$ cat config.mk
export PLATFORM = ihp-sg13g2
export DESIGN_NAME = lsu_mem_initiator
export DESIGN_NICKNAME = d
export VERILOG_FILES = /design/src/rtl/lsu_mem_initiator_pkg.sv /design/src/rtl/lsu_data_align.sv /design/src/rtl/lsu_mem_initiator.sv
export SDC_FILE = /design/constraint.sdc
export NUM_CORES = 1
export LEC_CHECK = 0
export BUFFER_PORTS_ARGS = -buffer_cell sg13g2_buf_2
export CORE_AREA = 22 22 209 305
export CTS_CLUSTER_DIAMETER = 30
export DETAILED_ROUTE_END_ITERATION = 10
export DIE_AREA = 0 0 231 327
export GPL_TIMING_DRIVEN = 0
export PLACE_DENSITY = 0.68
export SLEW_MARGIN = 20
export SYNTH_ARGS = -nofsm -noshare
export SYNTH_HDL_FRONTEND = slang
export SYNTH_SLANG_ARGS = --single-unit
$ cat constraint.sdc
create_clock -name clk -period 1.7 [get_ports clk]
set_input_delay 0.085 -clock clk [delete_from_list [all_inputs] [get_ports clk]]
set_output_delay 0.085 -clock clk [all_outputs]
set_load 0.01 [all_outputs]
$ cat src/rtl/lsu_mem_initiator_pkg.sv
// Shared types for the LSU data-memory initiator: memory bundles, access sizes,
// FSM states and lane helpers.
package lsu_mem_initiator_pkg;

  localparam int unsigned XLEN   = 32;
  localparam int unsigned BYTE_W = 8;
  localparam int unsigned HALF_W = 16;
  localparam int unsigned LANE_W = 2;
  localparam int unsigned SH_W   = $clog2(XLEN);

  typedef struct packed {
    logic [XLEN-1:0] addr;
    logic [XLEN-1:0] w_data;
    logic            w_en;
    logic            req;
  } type_exe2mem_s;

  typedef struct packed {
    logic [XLEN-1:0] r_data;
    logic            ack;
  } type_mem2wrb_s;

  typedef enum logic [1:0] {
    LSU_SZ_BYTE = 2'b00,
    LSU_SZ_HALF = 2'b01,
    LSU_SZ_WORD = 2'b10
  } type_lsu_size_e;

  typedef enum logic [2:0] {
    LSU_IDLE,
    LSU_RD,
    LSU_RMW_RD,
    LSU_RMW_WR,
    LSU_DONE
  } type_lsu_state_e;

  // Transaction fields captured at accept
  typedef struct packed {
    logic            we;
    type_lsu_size_e  size;
    logic            is_unsigned;
    logic            err;
    logic [XLEN-1:0] addr;
    logic [XLEN-1:0] wdata;
  } type_lsu_txn_s;

  // Encoding 2'b11 behaves as a full word
  function automatic type_lsu_size_e lsu_size_decode(input logic [1:0] raw);
    case (raw)
      2'b00:   return LSU_SZ_BYTE;
      2'b01:   return LSU_SZ_HALF;
      default: return LSU_SZ_WORD;
    endcase
  endfunction

  function automatic logic lsu_misaligned(input type_lsu_size_e size,
                                          input logic [LANE_W-1:0] lane);
    case (size)
      LSU_SZ_HALF: return lane[0];
      LSU_SZ_WORD: return |lane;
      default:     return 1'b0;
    endcase
  endfunction

  function automatic logic [XLEN-1:0] lsu_word_index(input logic [XLEN-1:0] addr);
    return {{LANE_W{1'b0}}, addr[XLEN-1:LANE_W]};
  endfunction

endpackage

$ cat src/rtl/lsu_data_align.sv
// Lane steering for the LSU: extract/extend load data, and merge a byte or half
// store into the word read back from memory.
module lsu_data_align
  import lsu_mem_initiator_pkg::*;
(
  input  logic [XLEN-1:0]   r_data,
  input  logic [XLEN-1:0]   wdata,
  input  type_lsu_size_e    size,
  input  logic              is_unsigned,
  input  logic [LANE_W-1:0] lane,
  output logic [XLEN-1:0]   load_data_c,
  output logic [XLEN-1:0]   store_data_c
);

  logic [SH_W-1:0]   byte_sh;
  logic [SH_W-1:0]   half_sh;
  logic [BYTE_W-1:0] byte_c;
  logic [HALF_W-1:0] half_c;

  assign byte_sh = {lane, 3'b000};
  assign half_sh = {lane[1], 4'b0000};

  // Little-endian lanes: byte at 8*lane, half at 16*lane[1]
  always_comb begin
    byte_c       = r_data[byte_sh +: BYTE_W];
    half_c       = r_data[half_sh +: HALF_W];
    load_data_c  = r_data;
    store_data_c = wdata;
    case (size)
      LSU_SZ_BYTE: begin
        load_data_c  = {{(XLEN-BYTE_W){byte_c[BYTE_W-1] & ~is_unsigned}}, byte_c};
        store_data_c = r_data;
        store_data_c[byte_sh +: BYTE_W] = wdata[BYTE_W-1:0];
      end
      LSU_SZ_HALF: begin
        load_data_c  = {{(XLEN-HALF_W){half_c[HALF_W-1] & ~is_unsigned}}, half_c};
        store_data_c = r_data;
        store_data_c[half_sh +: HALF_W] = wdata[HALF_W-1:0];
      end
      default: ;
    endcase
  end

endmodule

$ cat src/rtl/lsu_mem_initiator.sv
// Load/store unit driving the data-memory port; sub-word stores are done as
// read-modify-write since the memory has no byte enables.
module lsu_mem_initiator
  import lsu_mem_initiator_pkg::*;
(
  input  logic            clk,
  input  logic            rst_n,
  input  logic            lsu_req_i,
  input  logic            lsu_we_i,
  input  logic [1:0]      lsu_size_i,
  input  logic            lsu_unsigned_i,
  input  logic [XLEN-1:0] lsu_addr_i,
  input  logic [XLEN-1:0] lsu_wdata_i,
  output logic            lsu_busy_o,
  output logic            lsu_done_o,
  output logic [XLEN-1:0] lsu_rdata_o,
  output logic            lsu_misaligned_o,
  output type_exe2mem_s   exe2mem_o,
  input  type_mem2wrb_s   mem2wrb_i
);

  type_lsu_state_e state_q, state_d;
  type_lsu_txn_s   txn_q, txn_d;
  logic [XLEN-1:0] merged_q, merged_d;
  logic [XLEN-1:0] ldata_q, ldata_d;

  type_exe2mem_s   exe2mem_d;
  logic            busy_d, done_d, mis_d;
  logic [XLEN-1:0] rdata_d;

  type_lsu_size_e  size_c;
  logic            mis_c;
  logic [XLEN-1:0] load_data_c, store_data_c;

  lsu_data_align u_align (
    .r_data       (mem2wrb_i.r_data),
    .wdata        (txn_q.wdata),
    .size         (txn_q.size),
    .is_unsigned  (txn_q.is_unsigned),
    .lane         (txn_q.addr[LANE_W-1:0]),
    .load_data_c  (load_data_c),
    .store_data_c (store_data_c)
  );

  // State, capture and output registers
  always_ff @(posedge clk or negedge rst_n) begin
    if (!rst_n) begin
      state_q          <= LSU_IDLE;
      txn_q            <= '0;
      merged_q         <= '0;
      ldata_q          <= '0;
      exe2mem_o        <= '0;
      lsu_busy_o       <= 1'b0;
      lsu_done_o       <= 1'b0;
      lsu_rdata_o      <= '0;
      lsu_misaligned_o <= 1'b0;
    end else begin
      state_q          <= state_d;
      txn_q            <= txn_d;
      merged_q         <= merged_d;
      ldata_q          <= ldata_d;
      exe2mem_o        <= exe2mem_d;
      lsu_busy_o       <= busy_d;
      lsu_done_o       <= done_d;
      lsu_rdata_o      <= rdata_d;
      lsu_misaligned_o <= mis_d;
    end
  end

  // Next state, then outputs decoded from the next state so they register with it
  always_comb begin
    state_d   = state_q;
    txn_d     = txn_q;
    merged_d  = merged_q;
    ldata_d   = ldata_q;
    exe2mem_d = '0;
    size_c    = lsu_size_decode(lsu_size_i);
    mis_c     = lsu_misaligned(size_c, lsu_addr_i[LANE_W-1:0]);

    case (state_q)
      LSU_IDLE: begin
        if (lsu_req_i) begin
          txn_d.we          = lsu_we_i;
          txn_d.size        = size_c;
          txn_d.is_unsigned = lsu_unsigned_i;
          txn_d.err         = mis_c;
          txn_d.addr        = lsu_addr_i;
          txn_d.wdata       = lsu_wdata_i;
          ldata_d           = '0;
          if (mis_c) begin
            state_d = LSU_DONE;
          end else if (lsu_we_i && (size_c != LSU_SZ_WORD)) begin
            state_d = LSU_RMW_RD;
          end else begin
            state_d = LSU_RD;
          end
        end
      end
      LSU_RD: begin
        if (mem2wrb_i.ack) begin
          if (!txn_q.we) begin
            ldata_d = load_data_c;
          end
          state_d = LSU_DONE;
        end
      end
      LSU_RMW_RD: begin
        if (mem2wrb_i.ack) begin
          merged_d = store_data_c;
          state_d  = LSU_RMW_WR;
        end
      end
      LSU_RMW_WR: begin
        if (mem2wrb_i.ack) begin
          state_d = LSU_DONE;
        end
      end
      LSU_DONE: state_d = LSU_IDLE;
      default:  state_d = LSU_IDLE;
    endcase

    case (state_d)
      LSU_RD: begin
        exe2mem_d.req    = 1'b1;
        exe2mem_d.w_en   = txn_d.we;
        exe2mem_d.addr   = lsu_word_index(txn_d.addr);
        exe2mem_d.w_data = txn_d.wdata;
      end
      LSU_RMW_RD: begin
        exe2mem_d.req  = 1'b1;
        exe2mem_d.addr = lsu_word_index(txn_d.addr);
      end
      LSU_RMW_WR: begin
        exe2mem_d.req    = 1'b1;
        exe2mem_d.w_en   = 1'b1;
        exe2mem_d.addr   = lsu_word_index(txn_d.addr);
        exe2mem_d.w_data = merged_d;
      end
      default: ;
    endcase

    busy_d  = (state_d != LSU_IDLE);
    done_d  = (state_d == LSU_DONE);
    rdata_d = done_d ? ldata_d : '0;
    mis_d   = done_d & txn_d.err;
  end

endmodule

; ---- Word level (Yosys, flattened, before mapping)
; Index checks and enable logic that the tools add are counted.
[op_classes]
eq_ne = 12
reduce_logical = 9
bitwise_logic = 4
addsub = 2
shifts = 6
mux = 24
[op_table]
columns = operator, n
row1 = $mux W32, 6
row2 = $pmux W32 S2, 3
row3 = $mux W69, 2
row4 = $pmux W33 S2, 1
row5 = $bwmux W32, 2
row6 = $shift A16 B7 Y32 const A, 1
row7 = $shift A8 B7 Y32 const A, 1
row8 = $shiftx A16 B7 Y32, 1
row9 = $shiftx A32 B6 Y16, 1
row10 = $shiftx A32 B6 Y8, 1
row11 = $shiftx A8 B7 Y32, 1
row12 = $mux W30, 1
row13 = $neg A5 Y7, 2
row14 = $eq A3 B2 Y1 const B, 4
row15 = $mux W3, 4
row16 = $pmux W3 S3, 1
row17 = $eq A2 B1 Y1 const B, 3
row18 = $eq A3 B1 Y1 const B, 2
row19 = $logic_not A2 Y1, 2
row20 = $pmux W2 S2, 1
row21 = $reduce_or A2 Y1, 2
row22 = $and A1 B1 Y1, 3
row23 = $eq A3 B3 Y1 const B, 1
row24 = $logic_not A3 Y1, 1
row25 = other kinds (10), 10
[word_totals]
in_bits = 104
ff_bits = 237
out_inout_bits = 101
elab_cells = 75

; ---- Logic depth before layout (Yosys ltp)
; Gate-level depths: netlist of the first run.
[logic_depth]
word_depth = 11
mapped_depth = 10
depth_no_buf = 5

; ---- Cells and area by module
; A second synthesis of the first run with hierarchy kept.
[unflattened]
hier_cells = 1094
hier_area_um2 = 20066.6
[modules_own_cells]
columns = mod, n_inst, cells_per_inst, seq_area_each_um2, area_per_inst_um2
row1 = lsu_mem_initiator, 1, 854, 11463.4, 17462.4
row2 = lsu_data_align, 1, 240, 0.0, 2604.2

; ---- Least setup slack after synthesis of the first run
; OpenSTA, ideal clock, no wires.
[synth_path]
kind = reg2reg
start = register, netlist name lsu_done_o
end = register lsu_rdata_o[10]
synth_period_minus_slack_ns = 1.183
setup_slack_ns = 0.517
path_buffers = 3
t_arrival_ns = 1.057
stages_incl_launch_ff = 9
required_time_ns = 1.573
setup_ns = 0.127
cell_sequence = dfrbpq_1 > buf_8 > or2_1 > buf_8 > nor3_2 > nand3_1 > buf_4 > a221oi_1 > nor3_1
[synth_lines]
columns = element, line
row1 = "end signal, assigned", lsu_mem_initiator.sv:65  ; lsu_rdata_o <= rdata_d;
row2 = "end, declared", lsu_mem_initiator.sv:16  ; output logic [XLEN-1:0] lsu_rdata_o,

==> metrics, run 1 <==
max_cap viols=0; synth cell count leaders=dfrbpq_1 (234), o21ai_1 (105), mux2_1 (77), nand2_1 (74), and2_1 (62); Seq/Total Area, Yosys=60.1%; DRT iter0 DRCs=773; die extent in x=approximately 230 microns; fin crit period=1.63 ns; worst slew pin tran=roughly 0.33 ns; initial antenna violation count=0; area share of xor/xnor cells in the synthesized design=0%; GP Congestion=0.543; Pwr Density=roughly 990 nW/um^2; Via Count=9457; share of layout cells above drive strength 1=roughly a quarter; Residual DRC=0; Routed Antenna Nets=0; Detail Placement HPWL=around 41000 microns; fin area=roughly 26000 sq um; Main synth FF type=dfrbpq_1; Placement Setup Slack=-0.151 ns; clk_skew=about 0.0068 ns; post-synthesis cell count=between 900 and 1k; Leak Pwr=between 1500 and 2000 nW; Post-Syn Area per Cell=roughly 19 sq um; Final Setup Violations=0; fmax=around 610 MHz; Post-Route WL=52800 microns; required time of the critical path=about 1.8 ns; max-slew violation count=0; Synth area leaders=dfrbpq_1 (60%), mux2_1 (7.3%), o21ai_1 (5.0%); startpoint class of the critical path=register; clock-pin slew on the worst setup and hold paths=0.02 ns; Finished Layout Cells=around 1.5k; CTS tree=built; Initial Util=between 30% and 40%; combinational share of power=approximately a quarter; Setup CP Type=register to register; diode count=0; Die Y-Extent=~330 microns; CTS H-tree lvls=3; unrepaired setup endpoints after global routing=no; status=complete, no violations; Critical Path Fanout Max=8; clock group share of total power=around 34%; Syn Std Cell Area=19100 sq um; Synth top area share=around three fifths; period utilization=96.1%; post-synth cell types=28; Switch Pwr=~6.5 mW; largest net degree at the start of global routing=9; Placed Area=between 20000 and 25000 sq um; tap cell count=0; Max IR drop VDD=around 20 mV; clk root buf=buf_16; first-pass GRT wire length=approximately 76000 microns; switching share of power=approximately a quarter; top-count cell post-synth=dfrbpq_1; final hold vios=0; Die ar.=between 70000 and 80000 sq um; critical path capture point type=register; largest area contributor in the netlist=dfrbpq_1; Fin Setup TNS=0 ns; CORE AREA=roughly 52000 sq um; Compound-Gate Fraction of Synth Area=a little under an eighth; post-synthesis simple-gate area fraction=between 10% and 20%; relative slew slack=between 80 and 90%; Num CTS Buffers=between 60 and 70; grt ovf=0; synth warn=1; CTS Buffer Depth=3; Ports=around 200; Via density=6.46; Num Clock Sinks=~230; Yosys reg bits=234; GRT Util Overall=9.08%; largest family of logic cells by synthesized area=simple AND/OR/NAND/NOR gates; vias in the first global route=about 9.2k; Buffers on Ports=~200; placed cells=around 1.3k; Seq pwr share=a little over two fifths; crit path DAT=roughly 1.8 ns; multiplexer share of the synthesized area=around 7.3%; max-fanout violation count=0; area grow syn2layout=38.6%; Final Worst Setup Slack=around 0.066 ns; DRT Pass-1 Iters=5; Nets=around 1.5k; DR WL/cell=36.0 microns; Int Power=19.8 mW; Worst-Skew Late Latency=around 0.28 ns; Worst Hold Class=primary input to register; row cnt=74
-- critical path, cell delays in order (launching register included) --
cell      delay [ns]
dfrbpq_1        0.17
buf_2           0.11
nor2b_1         0.07
buf_2           0.11
buf_1           0.18
and2_1          0.12
buf_1           0.10
buf_1           0.19
a221oi_1        0.11
a21o_1          0.15
o21ai_1         0.16
-- repair_timing --
item,in CTS,in global routing
resized for setup,8,18
setup buffers,1,6
pin swaps,2,3
setup endpoints to repair,15,93
hold buffers,54,6
endpoints found under the hold margin,54,6
-- power groups by stage --
| stage | Sequential, mW | Clock (mW) | Combinational [mW] |
|---|---|---|---|
| after floorplan | 11.0 | 0 | 3.73 |
| after global placement | 11.1 | 0 | 5.55 |
| after detailed placement | 11.1 | 0 | 6.02 |
| after CTS | 11.0 | 9.01 | 6.18 |
| after global routing | 11.2 | 9.24 | 6.86 |
| final | 11.0 | 8.97 | 6.29 |
-- registers in the layout (all words and copies together) (netlist names) --
name,flops
txn_q,69
merged_q,32
lsu_done_o,1
exe2mem_o,64
state_q,2
ldata_q,32
lsu_busy_o,1
lsu_misaligned_o,1
lsu_rdata_o,32
-- layout by cell type (no fill, tap or decap), drive strengths merged, types with 2 or more instances in the layout --
cell,count
a21o,31
a21oi,30
a221oi,30
a22oi,17
and2,62
and3,17
buf,472
dfrbpq,234
dlygate4sd3,60
inv,60
mux2,77
nand2,74
nand2b,25
nand3,50
nand4,10
nor2,60
nor2b,26
nor3,17
o21ai,105
or2,4
tielo,2
-- final cells by class --
cell class                 count  area (sq um)
timing repair buffer         371          3660
multi-input combinational    637          6650
buffer                        80           775
sequential                   234         11500
fill                        2852         25800
clock buffer                  81          3480
tie                            2          14.5
clock inverter                28           203
inverter                      32           174
-- worst paths after layout --
check	from	to	slack [ns]	cells past startpoint
max	txn_q[67]	exe2mem_o[25]	0.07	10
min	lsu_wdata_i[20]	txn_q[20]	0.03	2
max reg2reg	txn_q[67]	exe2mem_o[25]	0.07	10
min reg2reg	ldata_q[3]	ldata_q[3]	0.31	2
max in group asynchronous	rst_n	txn_q[0]	0.61	5
min in group asynchronous	rst_n	txn_q[68]	0.20	2
-- stage by stage --
step	util, %	power, mW	hold WS [ns]
finish	50.6	26.3	0.0267
global route	50.6	27.3	0.00617
CTS	50.2	26.2	0.00124
detailed placement	41.4	17.1	0.283
global placement	40.0	16.6	0.278
floorplan	-	14.7	0.181
-- layer usage --
layer	wire length, microns	up-vias	GRT usage (%)
Metal5	10	-	0
Metal2	26600	4495	23.7
Metal1	-	4523	-
Metal4	5180	4	1.87
Metal3	21000	435	12.3
-- kinds of logic after synthesis --
group	after synthesis
mux	77
flops	234
other cells	1
buf+inv	112
compound gates	213
simple gates	347
No activity file was read; power rests on OpenSTA's default activity.
==> inputs of run 2 (changes only) <==
- HOLD_SLACK_MARGIN: unset -> 0.06
- MAX_ROUTING_LAYER: unset -> Metal4
- RECOVER_POWER: unset -> 25
==> run 2 against run 1 <==
Net effect: wire length up 0.21%; non-clock buffer count increased by 10; count of clock-buffer cells in the layout stayed put; global-route usage increased by 3.6 points; sequential share of layout area barely moved.
==> metrics, run 2 (synthesis gave the netlist of run 1 again) <==
tap cell count=0 (unchanged); GP Congestion=0.676 (+25%); setup slack, reg-to-reg=0.08 ns (+0.02 ns); worst slew pin tran=0.332 ns (-0.00257 ns); Worst-Skew Late Latency=0.27 ns (about the same); Leak Pwr=1840 nW (-0.37%); max-fanout violation count=0 (unchanged); die extent in x=231 microns (unchanged); Int Power=19.7 mW (-0.54%); Buffers on Ports=202 (unchanged); WHS=0.114 ns (+0.0871 ns); max_cap viols=0 (unchanged); row cnt=74 (unchanged); Critical Path Fanout Max=8 (unchanged); Ports=205 (unchanged); HP Start=mem2wrb_i[14]; DRT Pass-1 Iters=5 (unchanged); critical path capture point type=register; final hold vios=0 (unchanged); clk_skew=0.00491 ns (-0.00186 ns); Via Count=9513 (+0.59%); commonest non-fill, non-tap cell in the layout=dfrbpq_1; Power, Total=26.2 mW (-0.40%); DRT iter0 DRCs=742 (-4.0%); Num CTS Buffers=61 (unchanged); Final Setup Violations=0 (unchanged); Max IR drop VDD=20.4 mV (+1.2%); fin crit period=1.62 ns (-0.0166 ns); Setup CP Type=register to register; Routed Antenna Nets=0 (unchanged); unrepaired setup endpoints after global routing=no; DR WL/cell=35.9 microns (-0.47%); Detail Placement HPWL=41400 microns (unchanged); Post-Route WL=52900 microns (+0.21%); status=complete, no violations; fmax=618 MHz (+1.0%); Fin Setup TNS=0 ns (unchanged); max-slew violation count=0 (unchanged); most frequent CP cell=buf_1; CTS Buffer Depth=3 (unchanged); Seq pwr share=42.1% (+0.2 points); commonest cells after routing, fill and taps aside=dfrbpq_1 (234), buf_1 (205), buf_2 (176); grt ovf=0 (unchanged); relative slew slack=86.8% (+0.10 points); startpoint class of the critical path=register; first-pass GRT wire length=76200 microns (+0.70%); CTS tree=built; placed cells=1289 (unchanged); hold path depth=3 (+1); clock group share of total power=34.3% (+0.2 points); Switch Pwr=6.48 mW (about the same); max reg flops=69 (unchanged); area grow syn2layout=38.5% (about the same); initial antenna violation count=0 (unchanged); crit-path cells=buf_2 -> nor2b_1 -> buf_2 -> buf_1 -> and2_1 -> buf_1 -> buf_1 -> a221oi_1 -> a21o_1 -> o21ai_1; Worst Reg-to-Reg Cells=10 (unchanged); clock-pin slew on the worst setup and hold paths=0.02 ns (about the same); Largest Register=txn_q; CORE AREA=52200 sq um (unchanged); max incr delay on CP=0.19 ns (about the same); fin area=26400 sq um (about the same); Placement Setup Slack=-0.151 ns (unchanged); Placed Area=21600 sq um (unchanged); largest net degree at the start of global routing=9 (unchanged); clk root buf=buf_16; combinational share of power=23.6% (-0.3 points); Worst Hold Class=primary input to register; fin util=50.6% (about the same); Finished Layout Cells=1475 (+0.68%); period utilization=95.2% (-0.98 points); sink of the worst hold path=ldata_q[13]; Reg2Reg Launch Point=txn_q[67]; Worst path slowest cell=buf_1; GRT Util Overall=12.7% (+3.6 points); crit path DAT=1.73 ns (-0.02 ns); Residual DRC=0 (unchanged); vias in the first global route=9396 (+2.0%); Via density=6.45 (about the same); required time of the critical path=1.81 ns (about the same); diode count=0 (unchanged); Pwr Density=991 nW/um^2 (-0.34%); Final Worst Setup Slack=0.0822 ns (+0.0166 ns); switching share of power=24.8% (+0.11 points); Num Clock Sinks=234 (unchanged); R2R Path End=exe2mem_o[25]; Die Y-Extent=327 microns (unchanged); Nets=1533 (+0.66%); CTS H-tree lvls=3 (unchanged); top flop regs=txn_q: 69 flops, exe2mem_o: 64 flops; Die ar.=75500 sq um (unchanged); share of layout cells above drive strength 1=19.5% (-6.9 points); Initial Util=36.5% (unchanged)
[run 2: changes by cell type in the layout (fill, tap and decap cells not counted), sizes merged]
| cell | delta |
|---|---|
| dlygate4sd3 | +10 |
[run 2: worst max path at each step]
stage,cells past startpoint,slack (ns),end,from
global placement,1,-1.56,txn_q[42],rst_n
floorplan,8,0.52,lsu_rdata_o[10],lsu_done_o
CTS,9,0.006,exe2mem_o[25],lsu_done_o
finish,10,0.08,exe2mem_o[25],txn_q[67]
global route,10,0.009,exe2mem_o[25],txn_q[67]
detailed placement,10,-0.15,lsu_rdata_o[15],txn_q[33]
[run 2: layout make-up]
| cell class | count | area (sq um) |
|---|---|---|
| plain buffers | 80 | 777 |
| clock buffers | 81 | 3480 |
| clock inverters | 28 | 203 |
| fillers | 2870 | 25800 |
| inverters | 32 | 174 |
| multi-input cells | 637 | 6650 |
| flip-flops and latches | 234 | 11500 |
| tie cells | 2 | 14.5 |
| repair buffers | 381 | 3640 |
[run 2: critical path, delay by kind of cell (launching register included)]
family                 cells  cell delay (ns)
AO/OA/AOI/OAI              3             0.41
AND/OR/NAND/NOR            2             0.19
buffers and inverters      5             0.69
flip-flops                 1             0.17
[run 2: power by group through the flow]
| stage | clock network, mW | logic, mW | registers [mW] |
|---|---|---|---|
| global placement | 0 | 5.55 | 11.1 |
| global route | 9.24 | 6.75 | 11.2 |
| finish | 8.98 | 6.18 | 11.0 |
| floorplan | 0 | 3.73 | 11.0 |
| detailed placement | 0 | 6.02 | 11.1 |
| CTS | 9.01 | 6.20 | 11.0 |
[run 2: routing by layer]
metal   part of all wire (%)  GRT usage [%]  vias up  routed length (microns)
Metal2                    51           24.0     4497                    26800
Metal4                   9.8           1.77        0                     5190
Metal3                    40           12.3      477                    21000
Metal1                     -              -     4539                        -
Metal5                     0              -        -                        0
[run 2: repair_timing]
item,CTS,global route
setup buffers,1,6
hold buffers,70,0
endpoints found under the hold margin,94,0
endpoints found under the setup margin,15,92
pin swaps,2,3
resized for setup,8,18
==> inputs of run 3 (changes only) <==
- CORE_AREA: 22 22 209 305 -> 22 22 202 294
- DIE_AREA: 0 0 231 327 -> 0 0 224 316
- PLACE_DENSITY: 0.68 -> 0.72
==> run 3 against run 2 <==
Net effect: non-clock buffer count increased by 5; total power decreased by 6.1%; cell area decreased by 2.2%; sequential share of layout area increased by 0.96 points; count of clock-buffer cells in the layout decreased by 10; cell count decreased by 0.95%; critical path depth decreased by 1; die area decreased by 6.3%; highest routed layer unchanged.
==> metrics, run 3 (synthesis gave the netlist of run 1 again) <==
Num Clock Sinks=234 (unchanged); Worst Reg-to-Reg Cells=9 (-1); hold path depth=3 (unchanged); Detail Placement HPWL=38700 microns (-6.6%); Metal3 WL=18900 microns (-9.8%); Initial Util=39.6% (+3.1 points); Reg2Reg Launch Point=txn_q[67]; DR WL/cell=33.6 microns (-6.4%); sink of the worst hold path=ldata_q[0]; final hold vios=0 (unchanged); GP Congestion=0.722 (+6.8%); fmax=607 MHz (-1.8%); worst path bufs/invs=7 (+2); grt ovf=0 (unchanged); HP Start=mem2wrb_i[1]; Routed Antenna Nets=0 (unchanged); max reg flops=69 (unchanged); Setup CP Type=register to register; cell family with most CP delay=buffers and inverters; CTS H-tree lvls=3 (unchanged); Die Y-Extent=316 microns (-3.4%); fin util=53.6% (+3.1 points); Pwr Density=952 nW/um^2 (-4.0%); Largest Register=txn_q; relative slew slack=87.2% (+0.40 points); tap cell count=0 (unchanged); initial antenna violation count=0 (unchanged); Worst Hold Class=primary input to register; most frequent CP cell=buf_2; fin crit period=1.65 ns (+0.0290 ns); commonest cells after routing, fill and taps aside=dfrbpq_1 (234), buf_1 (214), buf_2 (167); Via density=6.43 (-0.32%); GRT Util Overall=12.7% (+0.032 points); Buffers on Ports=202 (unchanged); Placement Setup Slack=-0.0812 ns (+0.0694 ns); max_cap viols=0 (unchanged); area grow syn2layout=35.5%; max-fanout violation count=0 (unchanged); Final Worst Setup Slack=0.0532 ns (-0.0290 ns); startpoint class of the critical path=register; die extent in x=224 microns (-3.0%); Ports=205 (unchanged); Worst-Skew Late Latency=0.32 ns (+0.05 ns); diode count=0 (unchanged); Max IR drop VDD=12.8 mV (-37%); Final Setup Violations=0 (unchanged); crit path DAT=1.81 ns (+0.08 ns); period utilization=96.9% (+1.7 points); max-slew violation count=0 (unchanged); largest net degree at the start of global routing=9 (unchanged); commonest non-fill, non-tap cell in the layout=dfrbpq_1; worst slew pin tran=0.322 ns (-0.00994 ns); clock-pin slew on the worst setup and hold paths=0.02 ns (about the same); Critical Path Fanout Max=8 (unchanged); vias in the first global route=9506 (+1.2%); CTS tree=built; top flop regs=txn_q: 69 flops, exe2mem_o: 64 flops; Num CTS Buffers=53 (-13%); status=complete, no violations; setup slack, reg-to-reg=0.05 ns (-0.03 ns); Via Count=9393 (-1.3%); first-pass GRT wire length=72200 microns (-5.2%); Nets=1530 (-0.20%); max incr delay on CP=0.22 ns (+0.03 ns); Power, Total=24.6 mW (-6.1%); Post-Route WL=49100 microns (-7.2%); required time of the critical path=1.87 ns (+0.06 ns); Residual DRC=0 (unchanged); share of layout cells above drive strength 1=18.3% (-1.2 points); Die ar.=70800 sq um (-6.3%); row cnt=71 (-4.1%); WL Metal4=4740 microns (-8.6%); CORE AREA=48200 sq um (-7.8%); clk_skew=0.0129 ns (+0.00801 ns); DRT Pass-1 Iters=5 (unchanged); crit-path cells=buf_2 -> buf_2 -> buf_2 -> buf_2 -> buf_2 -> buf_2 -> buf_1 -> a221oi_1 -> nor3_1; CTS Buffer Depth=3 (unchanged); Worst path slowest cell=a221oi_1; DRT iter0 DRCs=702 (-5.4%); Metal2 Wirelength=25400 microns (-5.0%); critical path capture point type=register; Leak Pwr=1620 nW (-12%); unrepaired setup endpoints after global routing=no; R2R Path End=lsu_rdata_o[15]; clk root buf=buf_8
[run 3: changes by cell type in the layout (fill, tap and decap cells not counted), sizes merged]
cell,change
inv,-9
dlygate4sd3,+5
buf,-10
[run 3: timing repair]
action / in CTS / in global routing
hold buffers: 75 / 0
hold endpoints to repair: 126 / 0
resized for setup: 3 / 13
pin swaps: 1 / 6
setup buffers: 0 / 4
setup endpoints to repair: 8 / 51
[run 3: per-stage QoR]
stage	instances	TNS, ns	instance area, sq um	hold WS, ns
CTS	1457	0	25900	0.0662
floorplan	985	0	19100	0.181
global placement	1187	-316.16	20900	0.283
detailed placement	1292	-0.200	21700	0.282
global route	1461	0	25800	0.0663
finish	1461	0	25800	0.0767
[run 3: worst max-delay path by stage]
stage | cells past startpoint | to | from | slack, ns
floorplan | 8 | lsu_rdata_o[10] | lsu_done_o | 0.52
global placement | 1 | exe2mem_o[51] | rst_n | -1.45
detailed placement | 11 | exe2mem_o[33] | lsu_done_o | -0.08
CTS | 9 | lsu_rdata_o[5] | txn_q[67] | 0.002
global route | 9 | lsu_rdata_o[5] | txn_q[67] | 0.004
finish | 9 | lsu_rdata_o[15] | txn_q[67] | 0.05
[run 3: per-layer routing]
metal   track usage [%]  part of all wire [%]  up-vias
Metal1                -                     -     4522
Metal2             24.4                    52     4373
Metal3             12.3                    39      498
Metal4             1.48                   9.7        0
Metal5                -                     0        -
[run 3: final cells by class]
class | instances | area, sq um
Tie cell | 2 | 14.5
Inverter | 32 | 174
Multi-Input combinational cell | 637 | 6650
Buffer | 80 | 769
Timing Repair Buffer | 386 | 3710
Clock buffer | 71 | 2890
Fill cell | 2557 | 22300
Clock inverter | 19 | 149
Sequential cell | 234 | 11500
[run 3: where the power goes]
part | total (mW) | switching, mW | internal (mW)
sequential | 11.0 | 0.624 | 10.4
clock | 7.57 | 2.11 | 5.46
combinational | 6.00 | 3.33 | 2.67
total | 24.6 | 6.06 | 18.5
[run 3: tightest hold or removal path, cell delays in order]
cell	delay, ns
buf_2	0.09
a21oi_1	0.08
a22oi_1	0.09
